===== src/rtl/alu_issue_buf_if.sv =====
// alu_issue_buf_if: issue-side, ALU-side, flush and writeback signals of the ALU issue buffer
interface alu_issue_buf_if #(parameter int DATA_W = 18);
  logic              in_valid, in_ready;
  logic [DATA_W-1:0] in_a, in_b;
  logic [2:0]        in_ctrl, in_rd, in_rs1, in_rs2;
  logic              out_valid, out_ready;
  logic [DATA_W-1:0] out_a, out_b;
  logic [2:0]        out_ctrl, out_rd;
  logic              flush, wb_valid;
  logic [2:0]        wb_rd;
  logic [DATA_W-1:0] wb_data;
  modport slave (
    input  in_valid, in_a, in_b, in_ctrl, in_rd, in_rs1, in_rs2, out_ready, flush, wb_valid, wb_rd, wb_data,
    output in_ready, out_valid, out_a, out_b, out_ctrl, out_rd
  );
  modport master (
    output in_valid, in_a, in_b, in_ctrl, in_rd, in_rs1, in_rs2, out_ready, flush, wb_valid, wb_rd, wb_data,
    input  in_ready, out_valid, out_a, out_b, out_ctrl, out_rd
  );
endinterface


===== src/rtl/alu_issue_buf.sv =====
// alu_issue_buf: 2-entry in-order ALU issue FIFO; define ALU_ISSUE_FWD_EN for writeback forwarding
module alu_issue_buf #(parameter int DATA_W = 18) (
  input logic clk,
  input logic rst_n,
  alu_issue_buf_if.slave bus
);
  typedef struct packed {
    logic [DATA_W-1:0] a, b;
    logic [2:0]        ctrl, rd;
`ifdef ALU_ISSUE_FWD_EN
    logic [2:0]        rs1, rs2;
`endif
  } entry_t;
  entry_t head, tail, head_f, tail_f, in_e;
  logic [1:0] count;
  logic push, pop;
  assign push = bus.in_valid && count != 2'd2;
  assign pop = bus.out_ready && count != 2'd0;
`ifdef ALU_ISSUE_FWD_EN
  logic hit;
  assign hit = bus.wb_valid && bus.wb_rd != 3'd0;
`else
  logic unused_fwd;
  assign unused_fwd = ^{bus.in_rs1, bus.in_rs2, bus.wb_valid, bus.wb_rd, bus.wb_data};
`endif
  always_comb begin
    in_e.a = bus.in_a;
    in_e.b = bus.in_b;
    in_e.ctrl = bus.in_ctrl;
    in_e.rd = bus.in_rd;
    head_f = head;
    tail_f = tail;
`ifdef ALU_ISSUE_FWD_EN
    in_e.rs1 = bus.in_rs1;
    in_e.rs2 = bus.in_rs2;
    in_e.a = (hit && bus.wb_rd == bus.in_rs1) ? bus.wb_data : bus.in_a;
    in_e.b = (hit && bus.wb_rd == bus.in_rs2) ? bus.wb_data : bus.in_b;
    head_f.a = (hit && bus.wb_rd == head.rs1) ? bus.wb_data : head.a;
    head_f.b = (hit && bus.wb_rd == head.rs2) ? bus.wb_data : head.b;
    tail_f.a = (hit && bus.wb_rd == tail.rs1) ? bus.wb_data : tail.a;
    tail_f.b = (hit && bus.wb_rd == tail.rs2) ? bus.wb_data : tail.b;
`endif
  end
  // head takes the new entry when the FIFO is (or becomes) otherwise empty
  always_ff @(posedge clk or negedge rst_n) begin
    if (!rst_n) begin
      count <= 2'd0;
      head <= '0;
      tail <= '0;
    end else if (bus.flush) begin
      count <= 2'd0;
    end else begin
      count <= count + {1'b0, push} - {1'b0, pop};
      head <= (push && (count == 2'd0 || (pop && count == 2'd1))) ? in_e : (pop && count == 2'd2) ? tail_f : head_f;
      tail <= (push && !pop && count == 2'd1) ? in_e : tail_f;
    end
  end
  assign bus.in_ready = count != 2'd2;
  assign bus.out_valid = count != 2'd0;
  assign bus.out_a = head.a;
  assign bus.out_b = head.b;
  assign bus.out_ctrl = head.ctrl;
  assign bus.out_rd = head.rd;
endmodule


===== src/flat_wrapper.sv =====
// flat-port wrapper written by rule: the top's interface ports become plain ports
module alu_issue_buf_flat 
#(parameter int DATA_W = 18)
  (clk, rst_n, bus_in_valid, bus_in_a, bus_in_b, bus_in_ctrl, bus_in_rd, bus_in_rs1, bus_in_rs2, bus_out_ready, bus_flush, bus_wb_valid, bus_wb_rd, bus_wb_data, bus_in_ready, bus_out_valid, bus_out_a, bus_out_b, bus_out_ctrl, bus_out_rd);
  alu_issue_buf_if #(.DATA_W(DATA_W)) bus_i ();
  input logic clk;
  input logic rst_n;
  input wire logic [$bits(bus_i.in_valid)-1:0] bus_in_valid;
  input wire logic [$bits(bus_i.in_a)-1:0] bus_in_a;
  input wire logic [$bits(bus_i.in_b)-1:0] bus_in_b;
  input wire logic [$bits(bus_i.in_ctrl)-1:0] bus_in_ctrl;
  input wire logic [$bits(bus_i.in_rd)-1:0] bus_in_rd;
  input wire logic [$bits(bus_i.in_rs1)-1:0] bus_in_rs1;
  input wire logic [$bits(bus_i.in_rs2)-1:0] bus_in_rs2;
  input wire logic [$bits(bus_i.out_ready)-1:0] bus_out_ready;
  input wire logic [$bits(bus_i.flush)-1:0] bus_flush;
  input wire logic [$bits(bus_i.wb_valid)-1:0] bus_wb_valid;
  input wire logic [$bits(bus_i.wb_rd)-1:0] bus_wb_rd;
  input wire logic [$bits(bus_i.wb_data)-1:0] bus_wb_data;
  output wire logic [$bits(bus_i.in_ready)-1:0] bus_in_ready;
  output wire logic [$bits(bus_i.out_valid)-1:0] bus_out_valid;
  output wire logic [$bits(bus_i.out_a)-1:0] bus_out_a;
  output wire logic [$bits(bus_i.out_b)-1:0] bus_out_b;
  output wire logic [$bits(bus_i.out_ctrl)-1:0] bus_out_ctrl;
  output wire logic [$bits(bus_i.out_rd)-1:0] bus_out_rd;
  assign bus_i.in_valid = bus_in_valid;
  assign bus_i.in_a = bus_in_a;
  assign bus_i.in_b = bus_in_b;
  assign bus_i.in_ctrl = bus_in_ctrl;
  assign bus_i.in_rd = bus_in_rd;
  assign bus_i.in_rs1 = bus_in_rs1;
  assign bus_i.in_rs2 = bus_in_rs2;
  assign bus_i.out_ready = bus_out_ready;
  assign bus_i.flush = bus_flush;
  assign bus_i.wb_valid = bus_wb_valid;
  assign bus_i.wb_rd = bus_wb_rd;
  assign bus_i.wb_data = bus_wb_data;
  assign bus_in_ready = bus_i.in_ready;
  assign bus_out_valid = bus_i.out_valid;
  assign bus_out_a = bus_i.out_a;
  assign bus_out_b = bus_i.out_b;
  assign bus_out_ctrl = bus_i.out_ctrl;
  assign bus_out_rd = bus_i.out_rd;
  alu_issue_buf #(.DATA_W(DATA_W)) u_core (.clk(clk), .rst_n(rst_n), .bus(bus_i));
endmodule

===== config.mk =====
export PLATFORM = asap7
export DESIGN_NAME = alu_issue_buf_flat
export DESIGN_NICKNAME = d
export VERILOG_FILES = /design/src/rtl/alu_issue_buf_if.sv /design/src/rtl/alu_issue_buf.sv /design/src/flat_wrapper.sv
export SDC_FILE = /design/constraint.sdc
export NUM_CORES = 1
export LEC_CHECK = 0
export BUFFER_PORTS_ARGS = -buffer_cell BUFx2_ASAP7_75t_R
export CORE_ASPECT_RATIO = 0.75
export CORE_UTILIZATION = 55
export CORNER = TC
export CTS_CLUSTER_SIZE = 16
export DETAILED_ROUTE_END_ITERATION = 12
export HOLD_SLACK_MARGIN = 12.0
export PLACE_DENSITY = 0.93
export SLEW_MARGIN = 10
export SYNTH_ARGS = -nofsm -noshare
export SYNTH_HDL_FRONTEND = slang
export SYNTH_SLANG_ARGS = --single-unit

===== constraint.sdc =====
# times in ps, capacitances in fF
create_clock -name clk -period 261 [get_ports clk]
set_input_delay 65.25 -clock clk [delete_from_list [all_inputs] [get_ports clk]]
set_output_delay 65.25 -clock clk [all_outputs]
set_load 5 [all_outputs]

===== asap7_excerpts/config.mk =====
# Excerpt of asap7/config.mk
# The design's config.mk overrides what is set with ?=.
export DONT_USE_CELLS          = *x1p*_ASAP7* *xp*_ASAP7*
export DONT_USE_CELLS          += SDF* ICG*
export PLACE_DENSITY ?= 0.60
export MIN_ROUTING_LAYER       ?= M2
export MIN_CLK_ROUTING_LAYER   ?= M4
export MAX_ROUTING_LAYER       ?= M7

===== asap7_excerpts/tech.lef =====
# Excerpt of asap7/lef/asap7_tech_1x_201209.lef
LAYER M2
  TYPE ROUTING ;
  DIRECTION HORIZONTAL ;
  WIDTH 0.018 ;
  PITCH 0.045 0.036 ;
END M2
LAYER M3
  TYPE ROUTING ;
  DIRECTION VERTICAL ;
  PITCH 0.036 ;
  WIDTH 0.018 ;
END M3
LAYER M4
  TYPE ROUTING ;
  DIRECTION HORIZONTAL ;
  PITCH 0.048 ;
  WIDTH 0.024 ;
END M4
LAYER M5
  TYPE ROUTING ;
  DIRECTION VERTICAL ;
  PITCH 0.048 ;
  WIDTH 0.024 ;
END M5
LAYER M6
  TYPE ROUTING ;
  DIRECTION HORIZONTAL ;
  PITCH 0.064 ;
  WIDTH 0.032 ;
END M6
LAYER M7
  TYPE ROUTING ;
  DIRECTION VERTICAL ;
  PITCH 0.064 ;
  WIDTH 0.032 ;
  TYPE ROUTING ;
  DIRECTION VERTICAL ;
END M7
# Excerpt of asap7/lef/asap7sc7p5t_28_R_1x_220121a.lef
SITE asap7sc7p5t
  CLASS CORE ;
  SIZE 0.054 BY 0.270 ;
END asap7sc7p5t

===== asap7_excerpts/setRC.tcl =====
# Excerpt of asap7/setRC.tcl
# kohm/um and fF/um, for estimates until the routed wires are extracted.
set_layer_rc -layer M2 -resistance 4.62311E-02 -capacitance 1.84542E-01
set_layer_rc -layer M3 -resistance 3.63251E-02 -capacitance 1.53955E-01
set_layer_rc -layer M4 -resistance 2.03083E-02 -capacitance 1.89434E-01
set_layer_rc -layer M5 -resistance 1.93005E-02 -capacitance 1.71593E-01
set_layer_rc -layer M6 -resistance 1.18619E-02 -capacitance 1.76146E-01
set_layer_rc -layer M7 -resistance 1.25311E-02 -capacitance 1.47030E-01
set_wire_rc -signal -resistance 3.23151E-02 -capacitance 1.73323E-01
set_wire_rc -clock -resistance 5.13971E-02 -capacitance 1.44549E-01

===== asap7_excerpts/cells.lib =====
/* An excerpt, not the whole library; the values are those that the flow read. Cells: for some kinds
   of gate, the type with the most total area after synthesis of the first run. It also covers part
   of the worst setup path after synthesis of the first run. Some of that path's arcs have their
   delay table, in full. Where several tables fit an arc's edges, the slowest sets its delay; tables
   that set no delay on this path are left out. Units and nominal conditions, the same in each file,
   are given once. Other cells, attributes and tables are omitted. */
/* asap7/lib/NLDM/asap7sc7p5t_AO_RVT_TT_nldm_211120.lib.gz */
library (asap7sc7p5t_AO_RVT_TT_nldm_211120) {
  delay_model : table_lookup;
  capacitive_load_unit (1,ff);
  leakage_power_unit : "1pW";
  time_unit : "1ps";
  voltage_unit : "1V";
  nom_temperature : 25;
  nom_voltage : 0.7;
  operating_conditions (PVT_0P7V_25C) {
    process : 1;
    temperature : 25;
    voltage : 0.7;
  }
  lu_table_template (delay_template_7x7_x1) {
    variable_1 : input_net_transition;
    variable_2 : total_output_net_capacitance;
  }
  cell (AO21x1_ASAP7_75t_R) {
    area : 0.08748;
    pin (Y) {
      direction : output;
      function : "(A1 * A2) + (B)";
      max_capacitance : 46.08;
      timing () {
        related_pin : "A2";
        timing_sense : positive_unate;
        timing_type : combinational;
        cell_fall (delay_template_7x7_x1) {
          index_1 ("5, 10, 20, 40, 80, 160, 320");
          index_2 ("0.72, 1.44, 2.88, 5.76, 11.52, 23.04, 46.08");
          values ( \
            "18.8993, 21.9158, 27.1458, 36.7926, 55.5609, 92.9036, 167.492", \
            "20.3209, 23.341, 28.467, 38.1198, 56.8965, 94.2451, 168.837", \
            "23.3386, 26.3504, 31.5679, 41.2373, 60.0472, 97.4092, 171.982", \
            "28.2761, 31.4172, 36.8163, 46.514, 65.2414, 102.576, 177.176", \
            "35.1346, 38.3814, 43.853, 53.7463, 72.7057, 110.02, 184.604", \
            "44.605, 48.0888, 53.7249, 63.6852, 82.6602, 120.276, 195.039", \
            "57.8188, 61.7924, 67.9445, 78.1838, 97.1148, 134.594, 209.28" \
          );
        }
      }
    }
    pin (A1) {
      direction : input;
      capacitance : 0.556025;
    }
    pin (A2) {
      direction : input;
      capacitance : 0.57002;
    }
    pin (B) {
      direction : input;
      capacitance : 0.570737;
    }
  }
  cell (AOI21x1_ASAP7_75t_R) {
    area : 0.11664;
    leakage_power () {
      value : 126.959;
    }
    pin (Y) {
      direction : output;
      function : "(!A1 * !B) + (!A2 * !B)";
      max_capacitance : 23.04;
    }
    pin (A1) {
      direction : input;
      capacitance : 1.11252;
    }
    pin (A2) {
      direction : input;
      capacitance : 0.963289;
    }
    pin (B) {
      direction : input;
      capacitance : 1.13437;
    }
  }
}
/* asap7/lib/NLDM/asap7sc7p5t_OA_RVT_TT_nldm_211120.lib.gz */
library (asap7sc7p5t_OA_RVT_TT_nldm_211120) {
  lu_table_template (delay_template_7x7_x1) {
    variable_1 : input_net_transition;
    variable_2 : total_output_net_capacitance;
  }
  cell (OA211x2_ASAP7_75t_R) {
    area : 0.11664;
    pin (Y) {
      direction : output;
      function : "(A1 * B * C) + (A2 * B * C)";
      max_capacitance : 92.16;
      timing () {
        related_pin : "C";
        timing_sense : positive_unate;
        timing_type : combinational;
        when : "(A1 * A2 * B)";
        cell_fall (delay_template_7x7_x1) {
          index_1 ("5, 10, 20, 40, 80, 160, 320");
          index_2 ("1.44, 2.88, 5.76, 11.52, 23.04, 46.08, 92.16");
          values ( \
            "37.0058, 41.0607, 47.5157, 58.1901, 77.7215, 115.512, 190.652", \
            "38.6479, 42.7264, 49.1665, 59.8445, 79.4002, 117.215, 192.336", \
            "42.104, 46.1781, 52.5883, 63.3702, 82.926, 120.724, 195.861", \
            "49.774, 53.8421, 60.2916, 71.0875, 90.6308, 128.458, 203.58", \
            "64.0913, 68.2256, 74.6866, 85.4773, 104.973, 142.811, 217.838", \
            "86.499, 91.0953, 98.195, 109.334, 129.061, 166.855, 241.953", \
            "118.42, 123.889, 131.769, 143.737, 163.894, 201.632, 276.585" \
          );
        }
      }
    }
    pin (A1) {
      direction : input;
      capacitance : 0.488092;
    }
    pin (A2) {
      direction : input;
      capacitance : 0.516908;
    }
    pin (B) {
      direction : input;
      capacitance : 0.393812;
    }
    pin (C) {
      direction : input;
      capacitance : 0.404454;
    }
  }
}
/* asap7/lib/NLDM/asap7sc7p5t_SEQ_RVT_TT_nldm_220123.lib */
library (asap7sc7p5t_SEQ_RVT_TT_nldm_220123) {
  cell (DFFASRHQNx1_ASAP7_75t_R) {
    area : 0.37908;
    leakage_power () {
      value : 288.555;
    }
    pin (QN) {
      direction : output;
      function : "IQN";
      max_capacitance : 46.08;
    }
    pin (CLK) {
      direction : input;
      capacitance : 0.462899;
    }
    pin (D) {
      direction : input;
      capacitance : 0.561679;
    }
    pin (RESETN) {
      direction : input;
      capacitance : 0.73979;
    }
    pin (SETN) {
      direction : input;
      capacitance : 1.07945;
    }
    ff (IQN,IQNN) {
      clear : "!SETN";
      clocked_on : "CLK";
      next_state : "!D";
      preset : "!RESETN";
    }
  }
}
/* asap7/lib/NLDM/asap7sc7p5t_SIMPLE_RVT_TT_nldm_211120.lib.gz */
library (asap7sc7p5t_SIMPLE_RVT_TT_nldm_211120) {
  cell (AND4x1_ASAP7_75t_R) {
    area : 0.10206;
    leakage_power () {
      value : 92.1278;
    }
    pin (Y) {
      direction : output;
      function : "(A * B * C * D)";
      max_capacitance : 46.08;
    }
    pin (A) {
      direction : input;
      capacitance : 0.59462;
    }
    pin (B) {
      direction : input;
      capacitance : 0.552521;
    }
    pin (C) {
      direction : input;
      capacitance : 0.549304;
    }
    pin (D) {
      direction : input;
      capacitance : 0.567779;
    }
  }
}

# The excerpt's cells in the synthesized netlist of the first run
# lib_cell n total_area_um2
set synth_cell_usage {}
lappend synth_cell_usage {DFFASRHQNx1 86 32.601}
lappend synth_cell_usage {AOI21x1 41 4.782}
lappend synth_cell_usage {AND4x1 40 4.082}
lappend synth_cell_usage {AO21x1 46 4.024}
lappend synth_cell_usage {OA211x2 2 0.233}
lappend synth_cell_usage {{types not in the excerpt (17)} 223 18.356}
lappend synth_cell_usage {{all cells} 438 64.079}

# Worst setup path after synthesis of the first run, arc by arc
# Ideal clock, no wire load.
dict set report synth_launch {
  kind {flip-flop to flip-flop}
  launch_clk_at_ps 0.0
}
# lib_cell pins edge_in_out input_slew_ps load_cap_fF cell_delay_ps
set synth_path_arcs {}
lappend synth_path_arcs {DFFASRHQNx1 {CLK -> QN} {rise -> fall} 0.0 1.20 54.5}
lappend synth_path_arcs {BUFx6f {A -> Y} {fall -> fall} 25.6 4.98 24.6}
lappend synth_path_arcs {OA211x2 {C -> Y} {fall -> fall} 10.8 2.31 41.4}
lappend synth_path_arcs {AO21x2 {B -> Y} {fall -> fall} 18.6 5.64 37.8}
lappend synth_path_arcs {BUFx3 {A -> Y} {fall -> fall} 25.0 5.47 29.2}
lappend synth_path_arcs {AO21x1 {A2 -> Y} {fall -> fall} 17.1 1.25 24.7}
lappend synth_path_arcs {OAI21x1 {B -> Y} {fall -> rise} 13.5 0.56 8.1}
dict set report synth_capture {
  t_arrival_ps 220.3
  t_required_ps 234.2
  slack_ps 14.0
}

==> impl_metrics.csv, run 1 <==
group,metric,value,unit
setup_path,worstPathMaxFanout,16,
clock_network,clk_pin_slew,26,ps
setup_path,required,320,ps
power,irDropWorstVdd,4.23,mV
floorplan,start_util,56.2,%
synthesis,ys_warn_count,1,
timing,fin_ws,-2.38,ps
floorplan,dieWidth,14.5,µm
timing,hold_ws,10.7,ps
floorplan,ioPinCount,119,
timing,tightest_slew,225,ps
synthesis,ys_seq_area_share,50.9,%
timing,setup_viol,6,
route,m4_wirelength,135,µm
synthesis,synthDistinctLibCells,22,
floorplan,die-height,11.3,µm
run_status,violations,"setup timing",
cells_and_area,n_fill_cell,550,
clock_network,cts_tree,"done",
clock_network,htreeDepth,3,
synthesis,synth_area,64.1,µm²
floorplan,rows,34,
setup_path,r2r_slack,-2,ps
setup_path,crit_path_end_kind,"flop",
clock_network,cts_root_buf,"BUFx4",
cells_and_area,layout.nets,700,
route,drtIter0Drc,144,
timing,fin_crit_sh,101,%
power,p_leak,54.7,nW
grt,grt_usage,9.79,%
timing,clock_skew,4.29,ps
floorplan,die_area,164,µm²
setup_path,critical_path_class,"reg2reg",
synthesis,synth_cells,438,
timing,fin_crit,263,ps
route,drtAntennaViolNets,0,
clock_network,clockBufferDepth,2,
clock_network,cts_sinks,86,
grt,grt_first_pass_wirelength,2.06,mm
worst_hold_path,hold_path.class,"in2async",
cells_and_area,drive_gt1_share,31.3,%
timing,report.final.slew_viol_count,0,
route,viasPerCell,6.57,
synthesis,synth_area_per_cell,0.146,µm²
timing,timing_hold_violations_final,0,
place,hpwl,889,µm
grt,grt_max_degree,87,
synthesis,ys_ff_latch,86,
route,wl_per_cell,1.85,µm
place,dpl_worst_slack,-8.44,ps
cells_and_area,n_antenna_cell,0,
setup_path,startpoint_type,"flop",
route,wirelength,1.29,mm
timing,slew_headroom,29.8,%
route,drtPass1Iterations,4,
setup_path,arrival,322,ps
place,gp_congestion,0.570,
grt,grt_pass1_vias,4412,
job,drv_cap,0,
clock_network,clock_latency,65,ps
route,drcViolationCount,0,
power,p_per_area,16600,nW/µm²
grt,overflow,0,
route,drt-m2-wl,440,µm
route,dr_total_vias,4587,
cells_and_area,syn2layout_area_growth,24.1,%
run_status,status,"finished with violations",
place,port_buffers,90,
timing,fmax,3800,MHz
route,wl_m3,667,µm
clock_network,numCtsBuffers,9,
floorplan,core,114,µm²
timing,rsz0062_at_grt,"true",
-- cells by family (layout without fill, tap and decap cells) --
group | after synthesis | count (layout) | synth area share (%)
DFF | 86 | 86 | 50.9
buffers and inverters | 80 | 187 | 8.58
other | 1 | 86 | 0.0683
and+or+nand+nor | 176 | 176 | 25.4
AOI/OAI and AO/OA | 95 | 95 | 15.1
-- state kept, by name, indices dropped and copies added (netlist names) --
| signal | count |
|---|---|
| u_core.count | 2 |
| u_core.tail | 42 |
| u_core.bus.out_a | 18 |
| u_core.bus.out_ctrl | 3 |
| u_core.bus.out_b | 18 |
| u_core.bus.out_rd | 3 |
-- cell type report --
class                           count  area [µm²]  area share (%)
Sequential cell                    86        32.6            41.0
Clock buffer                       15        1.95            2.46
Tie cell                           86        3.76            4.73
Timing Repair Buffer              122        10.9            13.7
Clock inverter                      1      0.0729          0.0916
Inverter                           49        2.20            2.77
Multi-Input combinational cell    271        26.1            32.8
Tap cell                           68        1.98            2.49
-- critical path, cell delays in order, from the launching register on --
cell         delay [ps]
DFFASRHQNx1          64
BUFx3                29
BUFx3                22
INVx2                 9
AND5x2               42
BUFx6f               26
BUFx12f              20
NOR2x1               14
AO21x1               24
-- placed cells by master, fill, tap and decap left out --
cell	instances
AND2x2	3
AND4x1	40
AND5x2	1
AO21x1	46
AO21x2	1
AOI21x1	41
BUFx10	4
BUFx12f	4
BUFx2	90
BUFx3	16
BUFx4	9
BUFx4f	1
BUFx6f	11
BUFx8	2
DFFASRHQNx1	86
INVx1	46
INVx2	2
INVx3	2
NAND2x1	45
NAND2x2	2
NOR2x1	39
NOR2x2	2
OA211x2	2
OA21x2	3
OAI21x1	2
OR2x2	42
OR3x1	1
OR4x1	1
TIEHIx1	86
-- power breakdown --
group | internal, mW | switching (mW)
registers | 0.506 | 0.0827
logic | 0.214 | 0.249
clock network | 0.141 | 0.128
-- what timing repair did --
item,CTS,global route
setup endpoints to repair,2,36
cloned,0,2
hold endpoints to repair,0,1
hold buffers,0,1
gates resized for setup,7,13
pin swaps,1,1
setup buffers,3,3
-- cell usage after synthesis --
cell         count  area share, %
TIEHIx1          1          0.068
DFFASRHQNx1     86             51
NAND2x2          1           0.23
AO21x1          46            6.3
OAI21x1          2           0.36
INVx2            1          0.091
OR3x1            1           0.14
BUFx3            9            1.2
AOI21x1         41            7.5
OR4x1            1           0.16
NOR2x1          41            5.6
OR2x2           42            5.7
BUFx2            9            1.0
AO21x2           1           0.16
NAND2x1         46            6.3
INVx1           48            3.3
BUFx6f          13            3.0
AND4x1          40            6.4
AND2x2           3           0.41
OA211x2          2           0.36
OA21x2           3           0.48
AND5x2           1           0.46
-- metrics by stage --
stage,instance area [µm²],TNS (ps),power [mW],util [%],cells
global route,79.5,-44.8,1.36,69.8,698
CTS,78.2,0,1.32,68.6,692
global placement,75.8,-129,1.04,66.5,673
finish,79.5,-7.37,1.32,69.8,698
floorplan,67.8,0,0.941,-,523
detailed placement,75.8,-228,1.05,66.5,673
-- metal layers --
layer	track usage, %	vias up	part of all wire [%]
M5	3.04	0	3.6
M1	-	1707	-
M6	0	0	0
M3	20.7	308	52
M4	3.35	58	10
M7	0	-	0
M2	20.8	2514	34
-- final timing paths --
check | cells after the start | end | startpoint
hold reg to reg | 1 | u_core.bus.out_a[8]$_DFFE_PN0P_ | u_core.bus.out_a[8]$_DFFE_PN0P_
setup / recovery | 8 | u_core.tail[34]$_DFFE_PN0P_ | u_core.count[0]$_DFF_PN0_
hold / removal | 2 | u_core.bus.out_b[4]$_DFFE_PN0P_ | rst_n
setup reg to reg | 8 | u_core.tail[34]$_DFFE_PN0P_ | u_core.count[0]$_DFF_PN0_
min in group clk | 2 | u_core.tail[29]$_DFFE_PN0P_ | bus_in_a[5]
max in group asynchronous | 2 | u_core.bus.out_b[8]$_DFFE_PN0P_ | rst_n
No activity file was read; power rests on OpenSTA's default activity.
==> run 2: changes to the inputs <==
--- a/config.mk
+++ b/config.mk
@@ -12,7 +12,8 @@
 export CTS_CLUSTER_SIZE = 16
 export DETAILED_ROUTE_END_ITERATION = 12
 export HOLD_SLACK_MARGIN = 12.0
-export PLACE_DENSITY = 0.93
+export PLACE_DENSITY = 0.85
+export RECOVER_POWER = 50
 export SLEW_MARGIN = 10
 export SYNTH_ARGS = -nofsm -noshare
 export SYNTH_HDL_FRONTEND = slang
==> constraint.sdc (replaced) <==
# times in ps, capacitances in fF
create_clock -name clk -period 300 [get_ports clk]
set_input_delay 75 -clock clk [delete_from_list [all_inputs] [get_ports clk]]
set_output_delay 75 -clock clk [all_outputs]
set_load 5 [all_outputs]
==> run 2 against run 1 <==
Net effect: the flow finishes with violations (slew limit, setup timing); cell count is 2.7% lower; sequential share of layout area rose by 1.6 points; non-clock buffer count is 19 lower; worst hold slack gained 15 ps; first-iteration DRC count down 11%; combinational power decreased by 16%; wire length down 9.7%; power shrank 15%; clock skew fell by 0.38 ps; critical endpoint is now u_core.bus.out_a[13]$_DFFE_PN0P_.
==> impl_metrics.csv, run 2 (synthesized netlist as in run 1, its figures left out) <==
group,metric,value,unit
clock_network,cts_root_buf,"BUFx4",
route,drtPass1Iterations,3,
power,p_leak,48.6,nW
job,drv_cap,0,
route,wl_per_cell,1.72,µm
setup_path,slowest_stage,"DFFASRHQNx1",
place,placed_area,75.0,µm²
clock_network,clockBufferDepth,2,
power,finalPower,1.12,mW
setup_path,crit_path_end_kind,"flop",
setup_path,cp_num_buf_inv,1,
route,wirelength,1.17,mm
floorplan,dieWidth,14.5,µm
floorplan,ioPinCount,119,
place,gp_congestion,0.538,
place,port_buffers,90,
setup_path,slowest_delay,64,ps
setup_path,cp-startpoint,"u_core.count[1]$_DFF_PN0_",
clock_network,clk_pin_slew,24,ps
floorplan,rows,34,
cells_and_area,seq_area,32.6,µm²
clock_network,hold_buffers,0,
clock_network,clock_latency,64,ps
setup_path,arrival,358,ps
floorplan,die_area,164,µm²
timing,fin_ws,-13.1,ps
route,drtIter0Drc,128,
timing,hold_ws,25.3,ps
timing,slew_headroom,-16.6,%
clock_network,htreeDepth,3,
cells_and_area,n_fill_cell,594,
worst_hold_path,hold_depth,2,
route,dr_total_vias,4444,
timing,clock_skew,3.91,ps
run_status,status,"finished with violations",
cells_and_area,n_antenna_cell,0,
run_status,violations,"slew limit, setup timing",
setup_path,startpoint_type,"flop",
grt,grt_max_degree,87,
floorplan,start_util,56.2,%
setup_path,path_cells,"OA211x2 > BUFx24 > AND2x2 > AO21x1 > OAI21x1",
timing,rsz0062_at_grt,"false",
cells_and_area,largest_reg_flops,42,
cells_and_area,layout.nets,681,
setup_path,r2r_slack,-13,ps
setup_path,timing.rr.start,"u_core.count[1]$_DFF_PN0_",
grt,overflow,0,
setup_path,critical_path_class,"reg2reg",
floorplan,die-height,11.3,µm
cells_and_area,final_area,76.5,µm²
setup_path,path_delay_family,"compound AO/OA/AOI/OAI gates",
route,drcViolationCount,0,
cells_and_area,final_common_cell,"BUFx2",
grt,grt_pass1_vias,4368,
cells_and_area,drive_gt1_share,28.0,%
cells_and_area,finish.utilization,67.1,%
setup_path,worstPathMaxFanout,83,
timing,fmax,3190,MHz
timing,timing_hold_violations_final,0,
timing,setup_viol,16,
cells_and_area,syn2layout_area_growth,19.3,%
cells_and_area,layout_common_cells,"BUFx2 (94), DFFASRHQNx1 (86), TIEHIx1 (86)",
setup_path,r2r-end,"u_core.bus.out_a[13]$_DFFE_PN0P_",
timing,fin_crit_sh,104,%
worst_hold_path,whs_endpoint,"u_core.count[1]$_DFF_PN0_",
grt,grt_first_pass_wirelength,1.94,mm
place,hpwl,795,µm
floorplan,core,114,µm²
timing,report.final.slew_viol_count,87,
clock_network,numCtsBuffers,9,
power,irDropWorstVdd,3.69,mV
clock_network,cts_sinks,86,
power,p_per_area,14600,nW/µm²
cells_and_area,multi_input_area,25.7,µm²
timing,fin_crit,313,ps
route,viasPerCell,6.54,
route,drtAntennaViolNets,0,
worst_hold_path,hold_path.class,"in2reg",
grt,grt_usage,9.01,%
setup_path,rr_worst_depth,5,
setup_path,required,345,ps
clock_network,postCtsResizedCells,0,
clock_network,cts_tree,"done",
timing,tightest_slew,373,ps
cells_and_area,regMostFlops,"u_core.tail",
clock_network,cts_setup_buffers,0,
worst_hold_path,worstHoldStart,"bus_flush",
run 2: cell count changes in the layout (fill, tap and decap cells not counted), moves of 2 or more:
| cell | change |
|---|---|
| BUFx10 | -3 |
| BUFx12f | -4 |
| BUFx2 | +4 |
| BUFx3 | -13 |
| BUFx6f | -5 |
| INVx1 | +2 |
| NOR2x1 | +2 |
| NOR2x2 | -2 |
run 2: how the worst max path moves through the flow:
stage	slack [ps]	end	cells after the start
after global placement	15	u_core.bus.out_b[7]$_DFFE_PN0P_	6
after CTS	7	bus_in_ready	4
after floorplan	53	u_core.bus.out_a[13]$_DFFE_PN0P_	6
final	-13	u_core.bus.out_a[13]$_DFFE_PN0P_	5
after global routing	2	bus_in_ready	4
after detailed placement	13	u_core.bus.out_ctrl[1]$_DFFE_PN0P_	6
run 2: through the flow:
| step | setup WS (ps) | TNS (ps) | instances |
|---|---|---|---|
| after floorplan | 53.0 | 0 | 523 |
| after global placement | 15.5 | 0 | 663 |
| after detailed placement | 12.9 | 0 | 663 |
| after CTS | 6.51 | 0 | 679 |
| after global routing | 1.91 | 0 | 679 |
| final | -13.1 | -97.0 | 679 |
run 2: per-layer routing:
| layer | up-vias | wire (µm) | global-route usage [%] | part of all wire (%) |
|---|---|---|---|---|
| M1 | 1669 | - | - | - |
| M2 | 2428 | 426 | 20.1 | 37 |
| M3 | 295 | 568 | 18.4 | 49 |
| M4 | 52 | 124 | 3.09 | 11 |
| M5 | 0 | 46 | 2.65 | 3.9 |
| M6 | 0 | 0 | 0 | 0 |
| M7 | - | 0 | 0 | 0 |
run 2: where the power goes:
group | internal (mW) | switching [mW] | total [mW] | leakage, nW
Clock | 0.107 | 0.110 | 0.218 | 2.32
Sequential | 0.441 | 0.0707 | 0.512 | 15.7
Combinational | 0.179 | 0.210 | 0.389 | 30.6
run 2: worst reg2reg max path, stage delays in order, from the launching register on:
cell	delay (ps)
DFFASRHQNx1	64
OA211x2	49
BUFx24	32
AND2x2	113
AO21x1	25
OAI21x1	12
run 2: area by class of cell:
type,count,share of cell area [%]
Inverter,49,2.82
Tap cell,68,2.59
Timing Repair Buffer,103,10.9
Clock inverter,2,0.191
Clock buffer,14,2.25
Sequential cell,86,42.6
Multi-Input combinational cell,271,33.7
Tie cell,86,4.92
==> run 3: changes to the inputs <==
--- a/config.mk
+++ b/config.mk
@@ -12,8 +12,9 @@
 export CTS_CLUSTER_SIZE = 16
 export DETAILED_ROUTE_END_ITERATION = 12
 export HOLD_SLACK_MARGIN = 12.0
-export PLACE_DENSITY = 0.85
+export PLACE_DENSITY = 0.83
 export RECOVER_POWER = 50
+export REMOVE_ABC_BUFFERS = 1
 export SLEW_MARGIN = 10
 export SYNTH_ARGS = -nofsm -noshare
 export SYNTH_HDL_FRONTEND = slang
==> run 3 against run 2 <==
Net effect: the flow finishes with violations (slew limit); clock skew rose by 0.39 ps; register-to-register slack improved by 25 ps; critical path type is now reg2out; die area is the same; global-route usage up 0.51 points; non-clock buffer count rose by 3; wire length is 4.9% higher.
==> impl_metrics.csv, run 3 (synthesized netlist as in run 1, its figures left out) <==
group,metric,value,unit
power,irDropWorstVdd,3.58,mV
worst_hold_path,hold_depth,2,
cells_and_area,regMostFlops,"u_core.tail",
power,intPower,730,µW
place,dpl_worst_slack,12.0,ps
clock_network,clockBufferDepth,2,
setup_path,r2r_slack,12,ps
power,switchingPower,400,µW
clock_network,htreeDepth,3,
cells_and_area,syn2layout_area_growth,19.7,%
power,pwr-share-clk,20.3,%
route,wirelength,1.22,mm
timing,timing_hold_violations_final,0,
run_status,status,"finished with violations",
floorplan,start_util,56.2,%
cells_and_area,final_area,76.7,µm²
run_status,violations,"slew limit",
cells_and_area,largest_reg_flops,42,
grt,grt_first_pass_wirelength,2.03,mm
setup_path,worstPathMaxFanout,6,
timing,fin_ws,11.8,ps
clock_network,cts_root_buf,"BUFx4",
floorplan,rows,34,
route,drtPass1Iterations,3,
setup_path,slowest_delay,61,ps
timing,clock_skew,4.30,ps
route,drtAntennaViolNets,0,
cells_and_area,n_antenna_cell,0,
cells_and_area,layout.nets,684,
power,power_frac_seq,45.2,%
setup_path,crit_path_end_kind,"output pin",
setup_path,timing.rr.start,"u_core.count[0]$_DFF_PN0_",
grt,grt_max_degree,87,
floorplan,die_area,164,µm²
timing,rsz0062_at_grt,"false",
cells_and_area,layout_common_cells,"BUFx2 (92), DFFASRHQNx1 (86), TIEHIx1 (86)",
place,port_buffers,90,
floorplan,ioPinCount,119,
clock_network,hold_buffers,0,
worst_hold_path,hold_path.class,"in2reg",
cells_and_area,final_common_cell,"BUFx2",
setup_path,cp-endpoint,"bus_in_ready",
job,drv_cap,0,
grt,grt_usage,9.51,%
power,p_per_area,14700,nW/µm²
timing,slew_headroom,-18.3,%
cells_and_area,drive_gt1_share,28.3,%
floorplan,die-height,11.3,µm
route,dr_total_vias,4597,
setup_path,required,225,ps
clock_network,numCtsBuffers,9,
clock_network,postCtsResizedCells,0,
route,drcViolationCount,0,
timing,fin_crit_sh,96.1,%
setup_path,slowest_stage,"DFFASRHQNx1",
timing,tightest_slew,378,ps
clock_network,clock_latency,66,ps
grt,grt_pass1_vias,4455,
clock_network,cts_tree,"done",
setup_path,r2r-end,"u_core.bus.out_b[2]$_DFFE_PN0P_",
power,p_comb_share,34.5,%
place,hpwl,846,µm
clock_network,cts_sinks,86,
route,drtIter0Drc,153,
grt,overflow,0,
timing,fmax,3470,MHz
floorplan,dieWidth,14.5,µm
timing,hold_ws,23.2,ps
setup_path,path_cells,"BUFx3 > INVx1 > NAND2x1 > BUFx3",
setup_path,critical_path_class,"reg2out",
route,viasPerCell,6.74,
place,placed_area,75.0,µm²
power,switching_share,35.4,%
setup_path,startpoint_type,"flop",
timing,setup_viol,0,
route,wl_per_cell,1.79,µm
floorplan,core,114,µm²
setup_path,cp-startpoint,"u_core.count[1]$_DFF_PN0_",
power,p_leak,48.8,nW
timing,report.final.slew_viol_count,87,
place,gp_congestion,0.550,
setup_path,rr_worst_depth,6,
clock_network,clk_pin_slew,25,ps
clock_network,cts_setup_buffers,0,
timing,fin_crit,288,ps
setup_path,crit_top_cell,"BUFx3",
setup_path,arrival,213,ps
run 3: area by class of cell:
class | count | area [µm²]
tie cells | 86 | 3.76
inverters | 49 | 2.16
fillers | 599 | 37.3
clock buffers | 13 | 1.71
multi-input cells | 271 | 25.9
clock inverters | 3 | 0.262
repair buffers | 106 | 8.34
flip-flops and latches | 86 | 32.6
well taps | 68 | 1.98
run 3: worst min-delay path by stage:
| stage | startpoint | to | slack [ps] |
|---|---|---|---|
| 2_1_floorplan | rst_n | u_core.bus.out_a[0]$_DFFE_PN0P_ | 54 |
| 3_3_place_gp | u_core.bus.out_b[2]$_DFFE_PN0P_ | u_core.bus.out_b[2]$_DFFE_PN0P_ | 58 |
| 3_5_place_dp | u_core.bus.out_rd[2]$_DFFE_PN0P_ | u_core.bus.out_rd[2]$_DFFE_PN0P_ | 58 |
| 4_1_cts | bus_flush | u_core.count[1]$_DFF_PN0_ | 22 |
| 5_1_grt | bus_flush | u_core.count[1]$_DFF_PN0_ | 20 |
| 6_report | bus_flush | u_core.count[1]$_DFF_PN0_ | 23 |
run 3: power by group through the flow:
stage	registers [mW]	logic, mW	clock network, mW
global placement	0.516	0.385	0
global route	0.516	0.408	0.240
floorplan	0.511	0.295	0
finish	0.511	0.390	0.229
CTS	0.510	0.393	0.231
detailed placement	0.520	0.392	0
run 3: worst max-delay path: cells and delay by family (launching register included):
kind	cells	cell delay (ps)
buffers and inverters	3	68
flip-flops	1	61
AND/OR/NAND/NOR	1	19
run 3: per-layer routing:
metal  wire, µm  up-vias  track usage [%]
M3          585      364             19.0
M4          164       47             3.45
M6            0        0                0
M1            -     1675                -
M7            0        -                0
M5           37        0             2.44
M2          436     2511             21.8
run 3: metrics by stage:
stage / power, mW / TNS (ps) / cells / util [%]
floorplan: 0.806 / -11421 / 492 / -
global placement: 0.902 / 0 / 666 / 65.8
detailed placement: 0.911 / 0 / 666 / 65.8
CTS: 1.13 / 0 / 682 / 67.5
global route: 1.16 / 0 / 682 / 67.3
finish: 1.13 / 0 / 682 / 67.3
